$ cat config.mk
export PLATFORM = asap7
export DESIGN_NAME = mem_unit
export DESIGN_NICKNAME = d
export VERILOG_FILES = /design/src/rtl/mem_unit_pkg.sv /design/src/rtl/mem_unit_lane_extract.sv /design/src/rtl/mem_unit.sv
export SDC_FILE = /design/constraint.sdc
export NUM_CORES = 1
export LEC_CHECK = 0
export ABC_AREA = 1
export BUFFER_PORTS_ARGS = -buffer_cell BUFx2_ASAP7_75t_R
export CORE_MARGIN = 1
export CORE_UTILIZATION = 39
export CORNER = BC
export CTS_BUF_LIST = BUFx16f_ASAP7_75t_R
export CTS_CLUSTER_SIZE = 10
export DETAILED_ROUTE_END_ITERATION = 7
export GPL_TIMING_DRIVEN = 0
export PLACE_DENSITY = 0.59
export SLEW_MARGIN = 20
export SYNTH_ARGS = -nofsm -noshare
export SYNTH_HDL_FRONTEND = slang
export SYNTH_SLANG_ARGS = --single-unit
export TNS_END_PERCENT = 5
$ cat constraint.sdc
# times in ps, capacitances in fF
create_clock -name clk -period 315 [get_ports clk]
set_clock_uncertainty 20 [all_clocks]
set_input_delay 0 -clock clk [delete_from_list [all_inputs] [get_ports clk]]
set_output_delay 0 -clock clk [all_outputs]
set_load 2 [all_outputs]
$ cat src/rtl/mem_unit_pkg.sv
// mem_unit_pkg: op encoding, FSM states, command record and decode helpers for the load/store unit.
package mem_unit_pkg;

    localparam int MU_ADDR_MAX = 64;

    typedef enum logic [3:0] {
        LOAD_BYTE          = 4'h0,
        LOAD_HALF          = 4'h1,
        LOAD_WORD          = 4'h2,
        LOAD_BYTE_UNSIGNED = 4'h4,
        LOAD_HALF_UNSIGNED = 4'h5,
        LOAD_WORD_UNSIGNED = 4'h6,
        STORE_BYTE         = 4'h8,
        STORE_HALF         = 4'h9,
        STORE_WORD         = 4'hA
    } op_t;

    typedef enum logic [1:0] {
        IDLE,
        REQ,
        WAIT,
        RESP
    } mem_state_t;

    // Store data is at most one word wide, so only 32 bits are kept.
    typedef struct packed {
        op_t                    op;
        logic [MU_ADDR_MAX-1:0] addr;
        logic [31:0]            wdata;
        logic [4:0]             rd;
    } mem_cmd_t;

    function automatic logic is_load(input op_t op);
        return op inside {LOAD_BYTE, LOAD_HALF, LOAD_WORD,
                          LOAD_BYTE_UNSIGNED, LOAD_HALF_UNSIGNED, LOAD_WORD_UNSIGNED};
    endfunction

    function automatic logic is_store(input op_t op);
        return op inside {STORE_BYTE, STORE_HALF, STORE_WORD};
    endfunction

    function automatic logic isunsigned(input op_t op);
        return op inside {LOAD_BYTE_UNSIGNED, LOAD_HALF_UNSIGNED, LOAD_WORD_UNSIGNED};
    endfunction

    function automatic logic [1:0] size_of(input op_t op);
        case (op)
            LOAD_BYTE, LOAD_BYTE_UNSIGNED, STORE_BYTE: return 2'd0;
            LOAD_HALF, LOAD_HALF_UNSIGNED, STORE_HALF: return 2'd1;
            default:                                   return 2'd2;
        endcase
    endfunction

endpackage

$ cat src/rtl/mem_unit_lane_extract.sv
// lane_extract: selects the addressed byte/half/word lane of a bus beat and sign- or zero-extends it.
module lane_extract
    import mem_unit_pkg::*;
#(
    parameter int XLEN = 32
) (
    input  logic [XLEN-1:0]            i_rdata,
    input  op_t                        i_op,
    input  logic [$clog2(XLEN/8)-1:0]  i_offset,
    output logic [XLEN-1:0]            o_data
);

    logic [XLEN-1:0] w_shift;

    always_comb begin
        w_shift = i_rdata >> {i_offset, 3'b000};
        case (size_of(i_op))
            2'd0:    o_data = isunsigned(i_op) ? XLEN'(w_shift[7:0])  : XLEN'($signed(w_shift[7:0]));
            2'd1:    o_data = isunsigned(i_op) ? XLEN'(w_shift[15:0]) : XLEN'($signed(w_shift[15:0]));
            default: o_data = isunsigned(i_op) ? XLEN'(w_shift[31:0]) : XLEN'($signed(w_shift[31:0]));
        endcase
    end

endmodule

$ cat src/rtl/mem_unit.sv
// mem_unit: one-at-a-time load/store unit between the memory pipeline stage and a valid/ready data bus.
// Build option MEM_UNIT_MISALIGN_TRAP_EN: trap misaligned half/word accesses instead of force-aligning them.
module mem_unit
    import mem_unit_pkg::*;
#(
    parameter int XLEN    = 32,
    parameter int ADDR_W  = 32,
    parameter int TIMEOUT = 255
) (
    input  logic                clk,
    input  logic                reset,
    input  logic                cmd_valid,
    output logic                cmd_ready,
    input  logic [3:0]          cmd_op,
    input  logic [ADDR_W-1:0]   cmd_addr,
    input  logic [XLEN-1:0]     cmd_wdata,
    input  logic [4:0]          cmd_rd,
    output logic                mem_req_valid,
    input  logic                mem_req_ready,
    output logic                mem_we,
    output logic [ADDR_W-1:0]   mem_addr,
    output logic [XLEN-1:0]     mem_wdata,
    output logic [XLEN/8-1:0]   mem_strb,
    input  logic                mem_rsp_valid,
    input  logic [XLEN-1:0]     mem_rdata,
    output logic                rsp_valid,
    output logic [4:0]          rsp_rd,
    output logic [XLEN-1:0]     rsp_data,
    output logic                rsp_err
);

    localparam int STRB_W = XLEN / 8;
    localparam int OFF_W  = $clog2(STRB_W);
    localparam int CNT_W  = (TIMEOUT < 2) ? 1 : $clog2(TIMEOUT);

    mem_state_t         r_state;
    mem_state_t         w_next;
    mem_cmd_t           r_cmd;
    logic [CNT_W-1:0]   r_cnt;
    logic [XLEN-1:0]    r_rsp_data;
    logic               r_rsp_err;

    op_t                w_op;
    logic               w_legal;
    logic               w_trap;
    logic               w_timeout;
    logic [ADDR_W-1:0]  w_cmd_addr;
    logic [ADDR_W-1:0]  w_addr;
    logic [OFF_W-1:0]   w_lane;
    logic [STRB_W-1:0]  w_strb;
    logic [XLEN-1:0]    w_rep;
    logic [XLEN-1:0]    w_ext;

    assign w_op    = op_t'(cmd_op);
    assign w_legal = is_load(w_op) || is_store(w_op);

`ifdef MEM_UNIT_MISALIGN_TRAP_EN
    always_comb begin
        w_cmd_addr = cmd_addr;
        w_trap     = w_legal &&
                     ((size_of(w_op) == 2'd1 && cmd_addr[0]) ||
                      (size_of(w_op) == 2'd2 && cmd_addr[1:0] != 2'b00));
    end
`else
    always_comb begin
        w_trap     = 1'b0;
        w_cmd_addr = cmd_addr;
        if (size_of(w_op) != 2'd0) w_cmd_addr[0] = 1'b0;
        if (size_of(w_op) == 2'd2) w_cmd_addr[1] = 1'b0;
    end
`endif

    generate
        if (TIMEOUT == 0) begin : g_no_timeout
            assign w_timeout = 1'b0;
        end else begin : g_timeout
            assign w_timeout = (r_cnt == CNT_W'(TIMEOUT - 1));
        end
    endgenerate

    always_ff @(posedge clk or posedge reset) begin
        if (reset) r_state <= IDLE;
        else       r_state <= w_next;
    end

    always_comb begin
        w_next        = r_state;
        cmd_ready     = 1'b0;
        mem_req_valid = 1'b0;
        rsp_valid     = 1'b0;
        case (r_state)
            IDLE: begin
                cmd_ready = 1'b1;
                if (cmd_valid) w_next = (w_legal && !w_trap) ? REQ : RESP;
            end
            REQ: begin
                mem_req_valid = 1'b1;
                if (mem_req_ready) w_next = WAIT;
            end
            WAIT: begin
                if (mem_rsp_valid || w_timeout) w_next = RESP;
            end
            RESP: begin
                rsp_valid = 1'b1;
                w_next    = IDLE;
            end
            default: w_next = IDLE;
        endcase
    end

    assign w_addr = ADDR_W'(r_cmd.addr);
    assign w_lane = w_addr[OFF_W-1:0];

    always_comb begin
        case (size_of(r_cmd.op))
            2'd0: begin
                w_strb = STRB_W'(1) << w_lane;
                w_rep  = {STRB_W{r_cmd.wdata[7:0]}};
            end
            2'd1: begin
                w_strb = STRB_W'(3) << w_lane;
                w_rep  = {(XLEN/16){r_cmd.wdata[15:0]}};
            end
            default: begin
                w_strb = STRB_W'(15) << w_lane;
                w_rep  = {(XLEN/32){r_cmd.wdata}};
            end
        endcase
    end

    // Bus-side fields are only driven while a request is presented.
    assign mem_we    = mem_req_valid && is_store(r_cmd.op);
    assign mem_addr  = mem_req_valid ? {w_addr[ADDR_W-1:OFF_W], {OFF_W{1'b0}}} : '0;
    assign mem_strb  = mem_req_valid ? w_strb : '0;
    assign mem_wdata = mem_req_valid ? w_rep  : '0;

    lane_extract #(
        .XLEN (XLEN)
    ) u_lane_extract (
        .i_rdata  (mem_rdata),
        .i_op     (r_cmd.op),
        .i_offset (w_lane),
        .o_data   (w_ext)
    );

    always_ff @(posedge clk or posedge reset) begin
        if (reset) begin
            r_cmd      <= '0;
            r_cnt      <= '0;
            r_rsp_data <= '0;
            r_rsp_err  <= 1'b0;
        end else begin
            case (r_state)
                IDLE: begin
                    if (cmd_valid) begin
                        r_cmd.op    <= w_op;
                        r_cmd.addr  <= MU_ADDR_MAX'(w_cmd_addr);
                        r_cmd.wdata <= cmd_wdata[31:0];
                        r_cmd.rd    <= cmd_rd;
                        r_rsp_data  <= w_trap ? XLEN'(cmd_addr) : '0;
                        r_rsp_err   <= !w_legal || w_trap;
                    end
                end
                REQ: r_cnt <= '0;
                WAIT: begin
                    r_cnt <= r_cnt + CNT_W'(1);
                    if (mem_rsp_valid) begin
                        r_rsp_data <= is_load(r_cmd.op) ? w_ext : '0;
                        r_rsp_err  <= 1'b0;
                    end else if (w_timeout) begin
                        r_rsp_data <= '0;
                        r_rsp_err  <= 1'b1;
                    end
                end
                default: ;
            endcase
        end
    end

    assign rsp_rd   = is_load(r_cmd.op) ? r_cmd.rd : 5'd0;
    assign rsp_data = r_rsp_data;
    assign rsp_err  = r_rsp_err;

endmodule

==> results of run 1 <==
cell families after synthesis:
group                  Yosys count
other                            2
buffers and inverters          124
AO/OA/AOI/OAI                  219
flip-flops                     116
AND/OR/NAND/NOR                295
critical path, stage by stage, from the launching register on:
cell	delay [ps]
DFFASRHQNx1	51
OAI21x1	31
BUFx3	30
NOR2x1	37
AOI22x1	23
AOI21x1	11
BUFx2	19
metal layers:
layer,GRT usage,wire length [µm],vias to the layer above
M1,-,-,4054
M2,0.228,1100,5423
M3,0.216,1610,670
M4,0.0446,346,147
M5,0.0283,126,0
M6,0,0,0
M7,0,0,-
layout by cell type, fill, tap and decap left out, types with 7 or more instances in the layout:
cell         Yosys  layout
NAND2x1         86      86
AOI21x1         33      33
AND4x1           8       8
AND3x1          12      12
OAI21x1         54      54
OA21x2          39      39
BUFx16f          0      19
BUFx2           33     778
AO21x1          86      86
TIEHIx1          1     116
BUFx6f           7       7
NAND2x2          9       9
DFFASRHQNx1    116     116
NOR2x1         170     170
INVx1           68      67
cell type report:
| cell class | count | area share |
|---|---|---|
| tie cells | 118 | 0.0298 |
| clock buffers | 17 | 0.0315 |
| well taps | 118 | 0.0199 |
| flip-flops and latches | 116 | 0.254 |
| plain buffers | 50 | 0.0277 |
| clock inverters | 15 | 0.0134 |
| multi-input cells | 514 | 0.286 |
| repair buffers | 747 | 0.317 |
| inverters | 74 | 0.0197 |
worst max path at each step:
stage	startpoint	to	slack (ps)	cells past startpoint
6_report	r_cmd[104]	mem_wdata[30]	35	6
4_1_cts	r_cmd[103]	mem_wdata[30]	39	6
3_5_place_dp	r_cmd[103]	rsp_data[15]	87	7
3_3_place_gp	reset	r_cmd[22]	4	2
5_1_grt	r_cmd[103]	mem_wdata[30]	28	6
2_1_floorplan	reset	r_cmd[0]	80	1
cell usage after synthesis:
| library cell | n |
|---|---|
| NOR2x1 | 170 |
| DFFASRHQNx1 | 116 |
| AO21x1 | 86 |
| NAND2x1 | 86 |
| INVx1 | 68 |
| OAI21x1 | 54 |
| OA21x2 | 39 |
| AOI21x1 | 33 |
| BUFx2 | 33 |
| AND3x1 | 12 |
| NAND2x2 | 9 |
| AND4x1 | 8 |
| BUFx6f | 7 |
| BUFx3 | 6 |
| AND2x2 | 4 |
| INVx2 | 3 |
| NOR2x2 | 3 |
| AOI22x1 | 2 |
| BUFx12f | 2 |
| INVx3 | 2 |
| AND2x4 | 1 |
| AO22x1 | 1 |
| AO31x2 | 1 |
| AO32x1 | 1 |
| BUFx10 | 1 |
| BUFx4f | 1 |
| INVx4 | 1 |
| NAND3x2 | 1 |
| OA211x2 | 1 |
| OA22x2 | 1 |
| OR2x2 | 1 |
| TIEHIx1 | 1 |
| TIELOx1 | 1 |
flip-flops by register name, indices dropped and copies added (netlist names):
register	cells
r_cmd	73
rsp_err	1
r_cnt	8
rsp_data	32
r_state	2
stage by stage:
stage | cell area (µm²) | utilization | worst slack, ps | power (mW)
finish | 173 | 0.675 | 35.0 | 4.44
global route | 173 | 0.675 | 27.8 | 4.59
CTS | 153 | 0.596 | 39.1 | 4.26
detailed placement | 127 | 0.495 | 87.0 | 3.11
global placement | 126 | 0.492 | 4.39 | 3.11
floorplan | 107 | - | 80.3 | 2.67
repair_timing:
action / 4_1_cts / 5_1_grt
endpoints found under the hold margin: 224 / 108
resized for setup: 0 / 0
hold buffers: 251 / 277
report_power, final:
| part | leakage (nW) | total (mW) | internal [mW] | switching [mW] |
|---|---|---|---|---|
| sequential | 12.8 | 1.09 | 0.875 | 0.211 |
| clock | 6.70 | 0.860 | 0.530 | 0.330 |
| combinational | 72.7 | 2.50 | 1.20 | 1.30 |
==> results.txt, run 1 <==
The flow ran to the end, but the final reports show violations. The final reports fail on negative hold slack. During I/O placement, the number of pins put on the boundary was 220.

Wires add up to 3180 µm. The max-slew violation count is 0. For this configuration, the core starts out at a cell density of 0.397.

Setup total negative slack on the finished layout was measured at 0 ps. The global-route total usage across every layer is 0.105. Post-CTS timing repair inserted 0 buffers for setup.

The transition time of the tightest slew-check pin came out at 89.9 ps. The count of non-filler cells in the finished layout is 1,769. Data on the critical path is required at its endpoint by 295 ps. The final weighted congestion of routability-driven global placement came out at 0.580. The number of violations reported at the end of detailed-routing iteration 0 came out at 193. The CTS clock-pin slew for the worst setup and hold paths came out at 11 ps. The simple-gate share of the synthesized area came out at 0.264. For this run the aggregate overflow at the end of global routing stands at 0. The number of vias after detailed routing came out at 10,300.

The synthesized-area fraction occupied by adder cells came out at 0. The startpoint identified for the worst hold timing path is mem_rdata[19]. The endpoint identified for the worst register-to-register timing path is rsp_data[25].

For this run, the register share of the synthesized area comes to 0.432. After detailed routing, the number of vias per cell comes to 5.82. The fraction of synthesized cell area in xor and xnor cells is 0. The fraction of synthesized cell area taken by the top area cell type is 0.432.

The critical path arrival came out at 260 ps. The global-route wire length before repair came out at 4380 µm. The number of buffer cells added on primary ports came out at 217. The maximum fanout along the worst path came out at 10. The share of cells above drive strength 1 is 0.543. The number of iterations in the first detailed-routing pass is 4. The critical path is of the register to output port type.

The count of yosys warnings during synthesis is 1. The area taken by flip-flops and latches is 44.0 µm². In this run, placement finished with an instance count of 1,209. The area of the mapped netlist is 102 µm². The final-layout worst hold slack came out at -3.31 ps. For the worst flop-to-flop path, the logic depth is 13.

Buffers inserted during clock tree synthesis total 17. Of the available clock period, the critical path in the final layout requires 0.889. The maximum vdd drop came out at 9.76 mV. The total area of multi-input combinational cells came out at 49.6 µm². STA classifies the critical path endpoint as an output port. The area inside the core boundary is 256 µm². The HPWL after detailed placement is 2050 µm.

The post-route antenna net violation count is 0. By area, the combinational part of the netlist is dominated by simple AND/OR/NAND/NOR gates. The number of instances on the worst hold path is 8. The synthesized design spends more area on one cell type than any other, namely DFFASRHQNx1. Based on the critical path, the design can be clocked at up to 3570 MHz.

After the last flow step, the layout net total stands at 1,748. The maximum buffer depth of the clock tree is 2. The kind of path behind the tightest hold check is input pin to register.

Setup violations remaining at the end of the flow were counted as 0. The number of synthesized register bits is 116. After layout, the minimum clock period comes to 280 ps.

Measured along the x axis, the die boundary spans 18.2 µm. The detail-routed net length per standard cell came out at 1.80 µm. Setup repair after global routing left no endpoint under its margin. The number of hold violations in the final report came out at 9. The launch instance of the worst register-to-register path is r_cmd[37]. Entering global routing, the biggest net connects 50 pins. The layout overhead on the synthesized area is 70.0%.

The number of max-cap violations is 0. The final-layout fill cell count is 1,331. The overall die area is 330 µm². The number of distinct library cells after synthesis came out at 33. Headroom to the max-slew limit came out at 0.719.

TritonCTS built the clock tree. The total power divided by cell area came out at 25,700 nW/µm². The die is 18.2 µm tall. Dividing the synthesized area by the synthesized cell count gives 0.135 µm². CTS placed an instance of BUFx16f at the clock tree root.

The worst-case register-to-register setup slack is 53 ps. The number of global-route vias before repair came out at 8,905. The number of H-tree branching levels is 4. The endpoint of the worst hold path is rsp_data[19]. The repair_antennas step left the layout with diodes totalling 0. The number of rows in the core area is 59.

The clock latency reported for the late side of the worst-skew pair is 54 ps. The synthesized-area fraction occupied by ao, oa, aoi and oai cells came out at 0.223. The sink count of the clock tree came out at 116.

The post-route DRC violation count is 0. By area the synthesized netlist is led by DFFASRHQNx1 43%, NOR2x1 15%, AO21x1 7.4%, NAND2x1 7.4%, OAI21x1 6.2%. STA classifies the critical path startpoint as a register. The leakage dissipation is 92.2 nW. The synthesized instance count came out at 756.
Power figures use the tool's default switching activity.
==> run 2: changes to the inputs <==
--- a/config.mk
+++ b/config.mk
@@ -8,13 +8,13 @@
 export ABC_AREA = 1
 export BUFFER_PORTS_ARGS = -buffer_cell BUFx2_ASAP7_75t_R
 export CORE_MARGIN = 1
-export CORE_UTILIZATION = 39
+export CORE_UTILIZATION = 40
 export CORNER = BC
 export CTS_BUF_LIST = BUFx16f_ASAP7_75t_R
 export CTS_CLUSTER_SIZE = 10
 export DETAILED_ROUTE_END_ITERATION = 7
 export GPL_TIMING_DRIVEN = 0
-export PLACE_DENSITY = 0.59
+export PLACE_DENSITY = 0.61
 export SLEW_MARGIN = 20
 export SYNTH_ARGS = -nofsm -noshare
 export SYNTH_HDL_FRONTEND = slang
==> constraint.sdc (replaced) <==
# times in ps, capacitances in fF
create_clock -name clk -period 288 [get_ports clk]
set_clock_uncertainty 20 [all_clocks]
set_input_delay 0 -clock clk [delete_from_list [all_inputs] [get_ports clk]]
set_output_delay 0 -clock clk [all_outputs]
set_load 2 [all_outputs]
==> results.txt, run 2 (synthesis gave the netlist of run 1 again) <==
The run finished, with violations left. The checks that failed: negative hold slack. The register with the most flip-flops in the layout has 73 of them. The clock latency reported for the late side of the worst-skew pair came out at 46 ps.

The transition time of the tightest slew-check pin is 113 ps. The area inside the core boundary is 249 µm². The die height came out at 18.0 µm. The number of rows in the core area came out at 58. The worst slew margin relative to its limit came out at 0.646.

By startpoint and endpoint, the worst setup path is classified as register to output port. Setup repair after global routing left no endpoint under its margin. The via count normalized by instance count came out at 5.94.

The global-route total usage across every layer came out at 0.106. The number of hold violations in the final report is 2. The share of cells above drive strength 1 came out at 0.542. The number of buffers created by CTS came out at 17. The overall die area came out at 322 µm². In this run the clock root is driven by a BUFx16f. The global-route wire length before repair came out at 4370 µm. In this run the tool buffered the top-level ports with 217 buffer cells. Clock-pin slew was measured on the worst setup and hold paths at 10 ps. The maximum fanout along the worst path is 10.

Detailed placement ended at an HPWL of 2020 µm. The repair_antennas step left the layout with diodes totalling 0. For this run, design rule violations remaining after detail routing come to 0. Leaving out fill and tap cells, the most frequent cell in the layout is BUFx2.

The total power divided by cell area came out at 28,200 nW/µm². The max-slew violation count was 0. The final weighted congestion of routability-driven global placement is 0.586. STA classifies the critical path endpoint as an output port. The maximum buffer depth of the clock tree came out at 2. The number of global-route vias before repair came to 8,926.

The final layout contains 1,742 nets. The total overflow left after global routing is 0. TritonCTS built the clock tree.

For this run, the share of the core covered by cells in the final layout is 0.695. The path depth of the worst reg2reg path came out at 10. Across the VDD grid, the largest voltage drop is 11.3 mV. The clock tree synthesis step divided the H-tree into 4 levels. The number of iterations in the first detailed-routing pass came out at 4. From synthesis to final layout, the design area changed by 69.8%. The analysis attributes to cell leakage a power of 92.1 nW. The design draws 4.87 mW.

The library cells used most frequently in the layout, excluding fill and tap cells, are 772 x BUFx2, 169 x NOR2x1, 116 x DFFASRHQNx1, 116 x TIEHIx1. The detail-routed net length per standard cell came out at 1.81 µm. The routed wire length on M4 came out at 366 µm. The maximum achievable frequency is 3640 MHz.

The post-route minimum period is 275 ps. The final standard cell area without fillers is 173 µm². The final period utilization is 0.955. The number of instances on the worst hold path came out at 7. The number of violations reported at the end of detailed-routing iteration 0 is 154. The worst setup path is launched from a register. The overall routed net length is 3190 µm.

The sink count of the clock tree came out at 116. The pin count of the biggest net entering global routing came out at 48. The initial core utilization came out at 0.410.

The die span in x is 18.0 µm. Detailed routing placed a total of 1650 µm of wire on M3. The required time reported for the critical path endpoint is 268 ps. The post-detailed-placement cell area is 127 µm². The boundary pin count is 220.

The count of non-filler cells in the finished layout came out at 1,761. The path class of the tightest hold or removal check is input pin to register. In the final routing, the length of wire on M2 measures 1040 µm. The number of max-cap violations is 0.

Once detail routing completed, the nets flagged for antenna violations numbered 0. Ranked by flip-flop count, first place goes to r_cmd. The worst-case register-to-register setup slack is 42 ps. Setup violations remaining at the end of the flow were counted as 0. The critical path arrival came out at 255 ps. The final-layout worst hold slack came out at -1.36 ps. The final route contains 10,500 vias.

The number of cells in the design after placement is 1,207.
-- run 2: cell count changes in the layout (fill, tap and decap cells not counted) --
cell	previous run	this run
NOR2x1	170	169
INVx5	6	5
NOR2x2	3	4
BUFx2	778	772
INVx3	6	7
INVx4	2	1
CKINVDCx5p33	2	3
-- run 2: final timing paths --
check                          endpoint         from
setup / recovery           mem_addr[29]   r_state[0]
hold / removal               r_cmd[101]    cmd_op[0]
setup reg to reg            rsp_data[4]   r_state[0]
hold reg to reg             rsp_data[8]  rsp_data[8]
max in group asynchronous     r_cmd[27]        reset
min in group asynchronous    r_state[0]        reset
-- run 2: timing repair --
item                                    4_1_cts  5_1_grt
resized for setup                             0        1
hold buffers                                251      271
setup buffers                                 0        0
endpoints found under the setup margin        0        2
endpoints found under the hold margin       177      103
-- run 2: cell type report --
type | instances | area (µm²)
clock inverters | 15 | 2.52
repair buffers | 741 | 54.5
plain buffers | 50 | 4.80
tie cells | 118 | 5.16
inverters | 74 | 3.41
flip-flops and latches | 116 | 44.0
fillers | 1241 | 75.8
well taps | 116 | 3.38
clock buffers | 17 | 5.45
multi-input cells | 514 | 49.6
-- run 2: metal layers --
layer  global-route usage  share of wire  vias to the layer above
M7                      0              0                        -
M6                      0              0                        0
M5                 0.0326          0.040                        0
M4                 0.0399           0.11                      139
M3                  0.221           0.52                      747
M2                  0.226           0.33                     5535
M1                      -              -                     4042
-- run 2: where the power goes --
group	switching [mW]	internal (mW)	total [mW]
Clock	0.368	0.576	0.944
Combinational	1.42	1.32	2.73
Sequential	0.231	0.958	1.19
Total	2.02	2.85	4.87
-- run 2: through the flow --
step | setup TNS (ps) | setup WS (ps)
5_1_grt | 0 | 2.08
6_report | 0 | 13.0
3_3_place_gp | -2258 | -29.6
2_1_floorplan | 0 | 53.3
3_5_place_dp | 0 | 60.7
4_1_cts | 0 | 10.1
-- run 2: critical path: stages, from the launching register on --
cell and delay (ps):
DFFASRHQNx1 42, BUFx6f 19, INVx3 10, NAND2x1 26
BUFx2 36, BUFx2 36, NOR2x1 12, BUFx2 18
==> run 3: changes to the inputs <==
--- a/config.mk
+++ b/config.mk
@@ -14,7 +14,6 @@
 export CTS_CLUSTER_SIZE = 10
 export DETAILED_ROUTE_END_ITERATION = 7
 export GPL_TIMING_DRIVEN = 0
-export PLACE_DENSITY = 0.61
 export SLEW_MARGIN = 20
 export SYNTH_ARGS = -nofsm -noshare
 export SYNTH_HDL_FRONTEND = slang
==> results.txt, run 3 (synthesis gave the netlist of run 1 again) <==
The flow ran to the end, but the final reports show violations. The final reports fail on negative hold slack. The fraction of power consumed by sequential logic came out at 0.245. The path depth of the worst reg2reg path is 10. In this run the register-to-register setup slack is 42 ps. The count of non-filler cells in the finished layout is 1,745. Of the available clock period, the critical path in the final layout requires 0.964. The die covers 322 µm². The CTS clock-pin slew for the worst setup and hold paths came out at 10 ps. The analysis attributes to cell leakage a power of 91.2 nW. The worst setup path is captured at an output port. Routability-driven placement finished with a final weighted congestion of 0.576. The maximum achievable frequency came out at 3600 MHz. The maximum fanout along the worst path is 10.

The top cell types in the final layout, fill and taps aside, are 756 x BUFx2, 170 x NOR2x1, 116 x DFFASRHQNx1, 116 x TIEHIx1. The layout has 1,253 filler cells. Once placement completed, the tool counted placed cells totaling 1,207.

The flip-flop count of the largest register, all copies and words added came out at 73. The detailed-routed wire length on M3 came out at 1540 µm. The final standard cell area without fillers came out at 172 µm². The kind of cell with the highest combined delay along the critical path is buffers and inverters. The required time reported for the critical path endpoint came out at 268 ps. The number of vias after detailed routing came out at 10,100. The number of buffer cells added on primary ports came out at 217. The area inside the core boundary is 249 µm².

After routing, the total negative slack on setup checks comes to 0 ps. In this run the clock root is driven by a BUFx16f. The first global-routing pass estimated 4280 µm of wire.

Walking the worst path, the cells encountered are BUFx6f, INVx3, NAND2x1, BUFx2, BUFx2, NOR2x1, BUFx2. The number of H-tree branching levels is 4. The number of instances on the worst hold path came out at 7. The number of buffers and inverters on the critical path is 5. The number of buffers created by CTS came out at 17. The tightest hold path in the finished design has a slack of -1.12 ps. The critical path is of the register to output port type.

The pin count of the biggest net entering global routing is 49. After detailed routing, the average wire length per cell comes to 1.74 µm. Across every metal layer, demand over resource in global routing totals 0.104.

After detailed routing, the number of vias per cell comes to 5.80. For this design the total switching power over the nets is 2.00 mW. The post-route antenna net violation count is 0. The largest stage delay on the critical path is 42 ps. The HPWL after detailed placement is 2030 µm. The sink count of the clock tree came out at 116. The number of rows in the core area is 58. The endpoint of the worst register-to-register path is rsp_data[3].

After detailed routing, the M4 layer carries 345 µm of wire. The number of max-cap violations came out at 0. The share of cells above drive strength 1 came out at 0.537.

In this run the critical register-to-register path is launched from r_state[0]. The critical path startpoint category is a register. The longest clock path from root to sink contains 2 buffers. The most common cell type on the critical path is BUFx2. Post-CTS repair changed the size of 0 cells. The clock latency reported for the late side of the worst-skew pair is 48 ps. Of the total power, combinational logic draws 0.560. Leaving out fill and tap cells, the most frequent cell in the layout is BUFx2. The TritonCTS clock tree is done. Setup repair after global routing left no endpoint under its margin. The number of nets at the end of the flow is 1,726. The layout overhead on the synthesized area is 68.6%. After detailed routing, the wire length on M2 is 1040 µm. For this configuration, the core starts out at a cell density of 0.410. The clock group share of total power is 0.195. The fraction of power spent switching nets came out at 0.413. The critical path arrival is 258 ps. For hold timing, the worst endpoint is rsp_data[15]. The post-detailed-placement cell area is 127 µm². Setup violations remaining at the end of the flow were counted as 0. The smallest clock period supported by the final layout is computed as 278 ps. The overall routed net length is 3040 µm. On the critical path, the stage with the largest delay is an instance of DFFASRHQNx1. The maximum vdd drop came out at 11.2 mV. For this run, the detailed router's first-pass iteration total came to 4. In this run the vertical extent of the chip is 18.0 µm. The register with the most flip-flops in the final layout is r_cmd. The post-route DRC violation count is 0. The max-slew violation count is 0.

The overall power came out at 4.84 mW. Measured against its own limit, the worst slew margin works out to 0.689. The number of hold violations in the final report is 1. The number of violations reported at the end of detailed-routing iteration 0 is 123. In this run the most critical hold path is launched from mem_rdata[23]. The remaining global-route overflow is 0.

The boundary pin count is 220. The antenna diode count is 0. The number of global-route vias before repair came out at 8,670. The transition time of the tightest slew-check pin is 99.5 ps. The internal power of the cells came out at 2.84 mW. Dividing total power by cell area gives a power density of 28,200 nW/µm². The kind of path behind the tightest hold check is input pin to register. The die span in x is 18.0 µm.
## run 3: timing repair
action / in CTS / in global routing
hold buffers: 251 / 255
endpoints found under the hold margin: 176 / 102
setup buffers: 0 / 0
endpoints found under the setup margin: 0 / 0
## run 3: final cells by class
type | count | area (µm²) | share of cell area
inverters | 74 | 3.41 | 0.0199
well taps | 116 | 3.38 | 0.0197
clock inverters | 15 | 2.54 | 0.0148
flip-flops and latches | 116 | 44.0 | 0.256
clock buffers | 17 | 5.45 | 0.0318
repair buffers | 725 | 53.3 | 0.311
multi-input cells | 514 | 49.6 | 0.289
plain buffers | 50 | 4.80 | 0.0279
tie cells | 118 | 5.16 | 0.0301
## run 3: routing by layer
layer,up-vias,GRT usage,part of all wire
M1,4010,-,-
M2,5329,0.226,0.34
M3,656,0.210,0.51
M4,134,0.0438,0.11
M5,0,0.0305,0.039
M6,0,0,0
M7,-,0,0
## run 3: power groups by stage
stage / Clock [mW] / Combinational [mW] / Sequential, mW
3_3_place_gp: 0 / 2.20 / 1.20
5_1_grt: 0.969 / 2.82 / 1.20
4_1_cts: 0.947 / 2.53 / 1.18
6_report: 0.942 / 2.71 / 1.19
2_1_floorplan: 0 / 1.74 / 1.17
3_5_place_dp: 0 / 2.21 / 1.19
## run 3: stage by stage
stage	setup slack (ps)	utilization
5_1_grt	3.16	0.690
3_5_place_dp	60.4	0.510
6_report	10.3	0.690
3_3_place_gp	-28.8	0.507
2_1_floorplan	53.3	-
4_1_cts	11.4	0.616
## run 3: worst max-delay path by stage
| stage | endpoint | slack, ps | start | depth (start not counted) |
|---|---|---|---|---|
| 2_1_floorplan | r_cmd[0] | 53 | reset | 1 |
| 3_3_place_gp | r_cmd[30] | -29 | reset | 2 |
| 3_5_place_dp | rsp_data[15] | 60 | r_cmd[103] | 7 |
| 4_1_cts | mem_wdata[29] | 11 | r_cmd[103] | 6 |
| 5_1_grt | mem_wdata[29] | 3 | r_cmd[103] | 6 |
| 6_report | mem_addr[26] | 10 | r_state[0] | 7 |
## run 3: worst register-to-register path, stage by stage, from the launching register on
cell and delay (ps):
DFFASRHQNx1 42, BUFx6f 19, INVx3 12, NOR2x1 19, AND3x1 22, BUFx3 19, BUFx4f 23, OAI21x1 17
BUFx2 16, OAI21x1 5, BUFx2 15
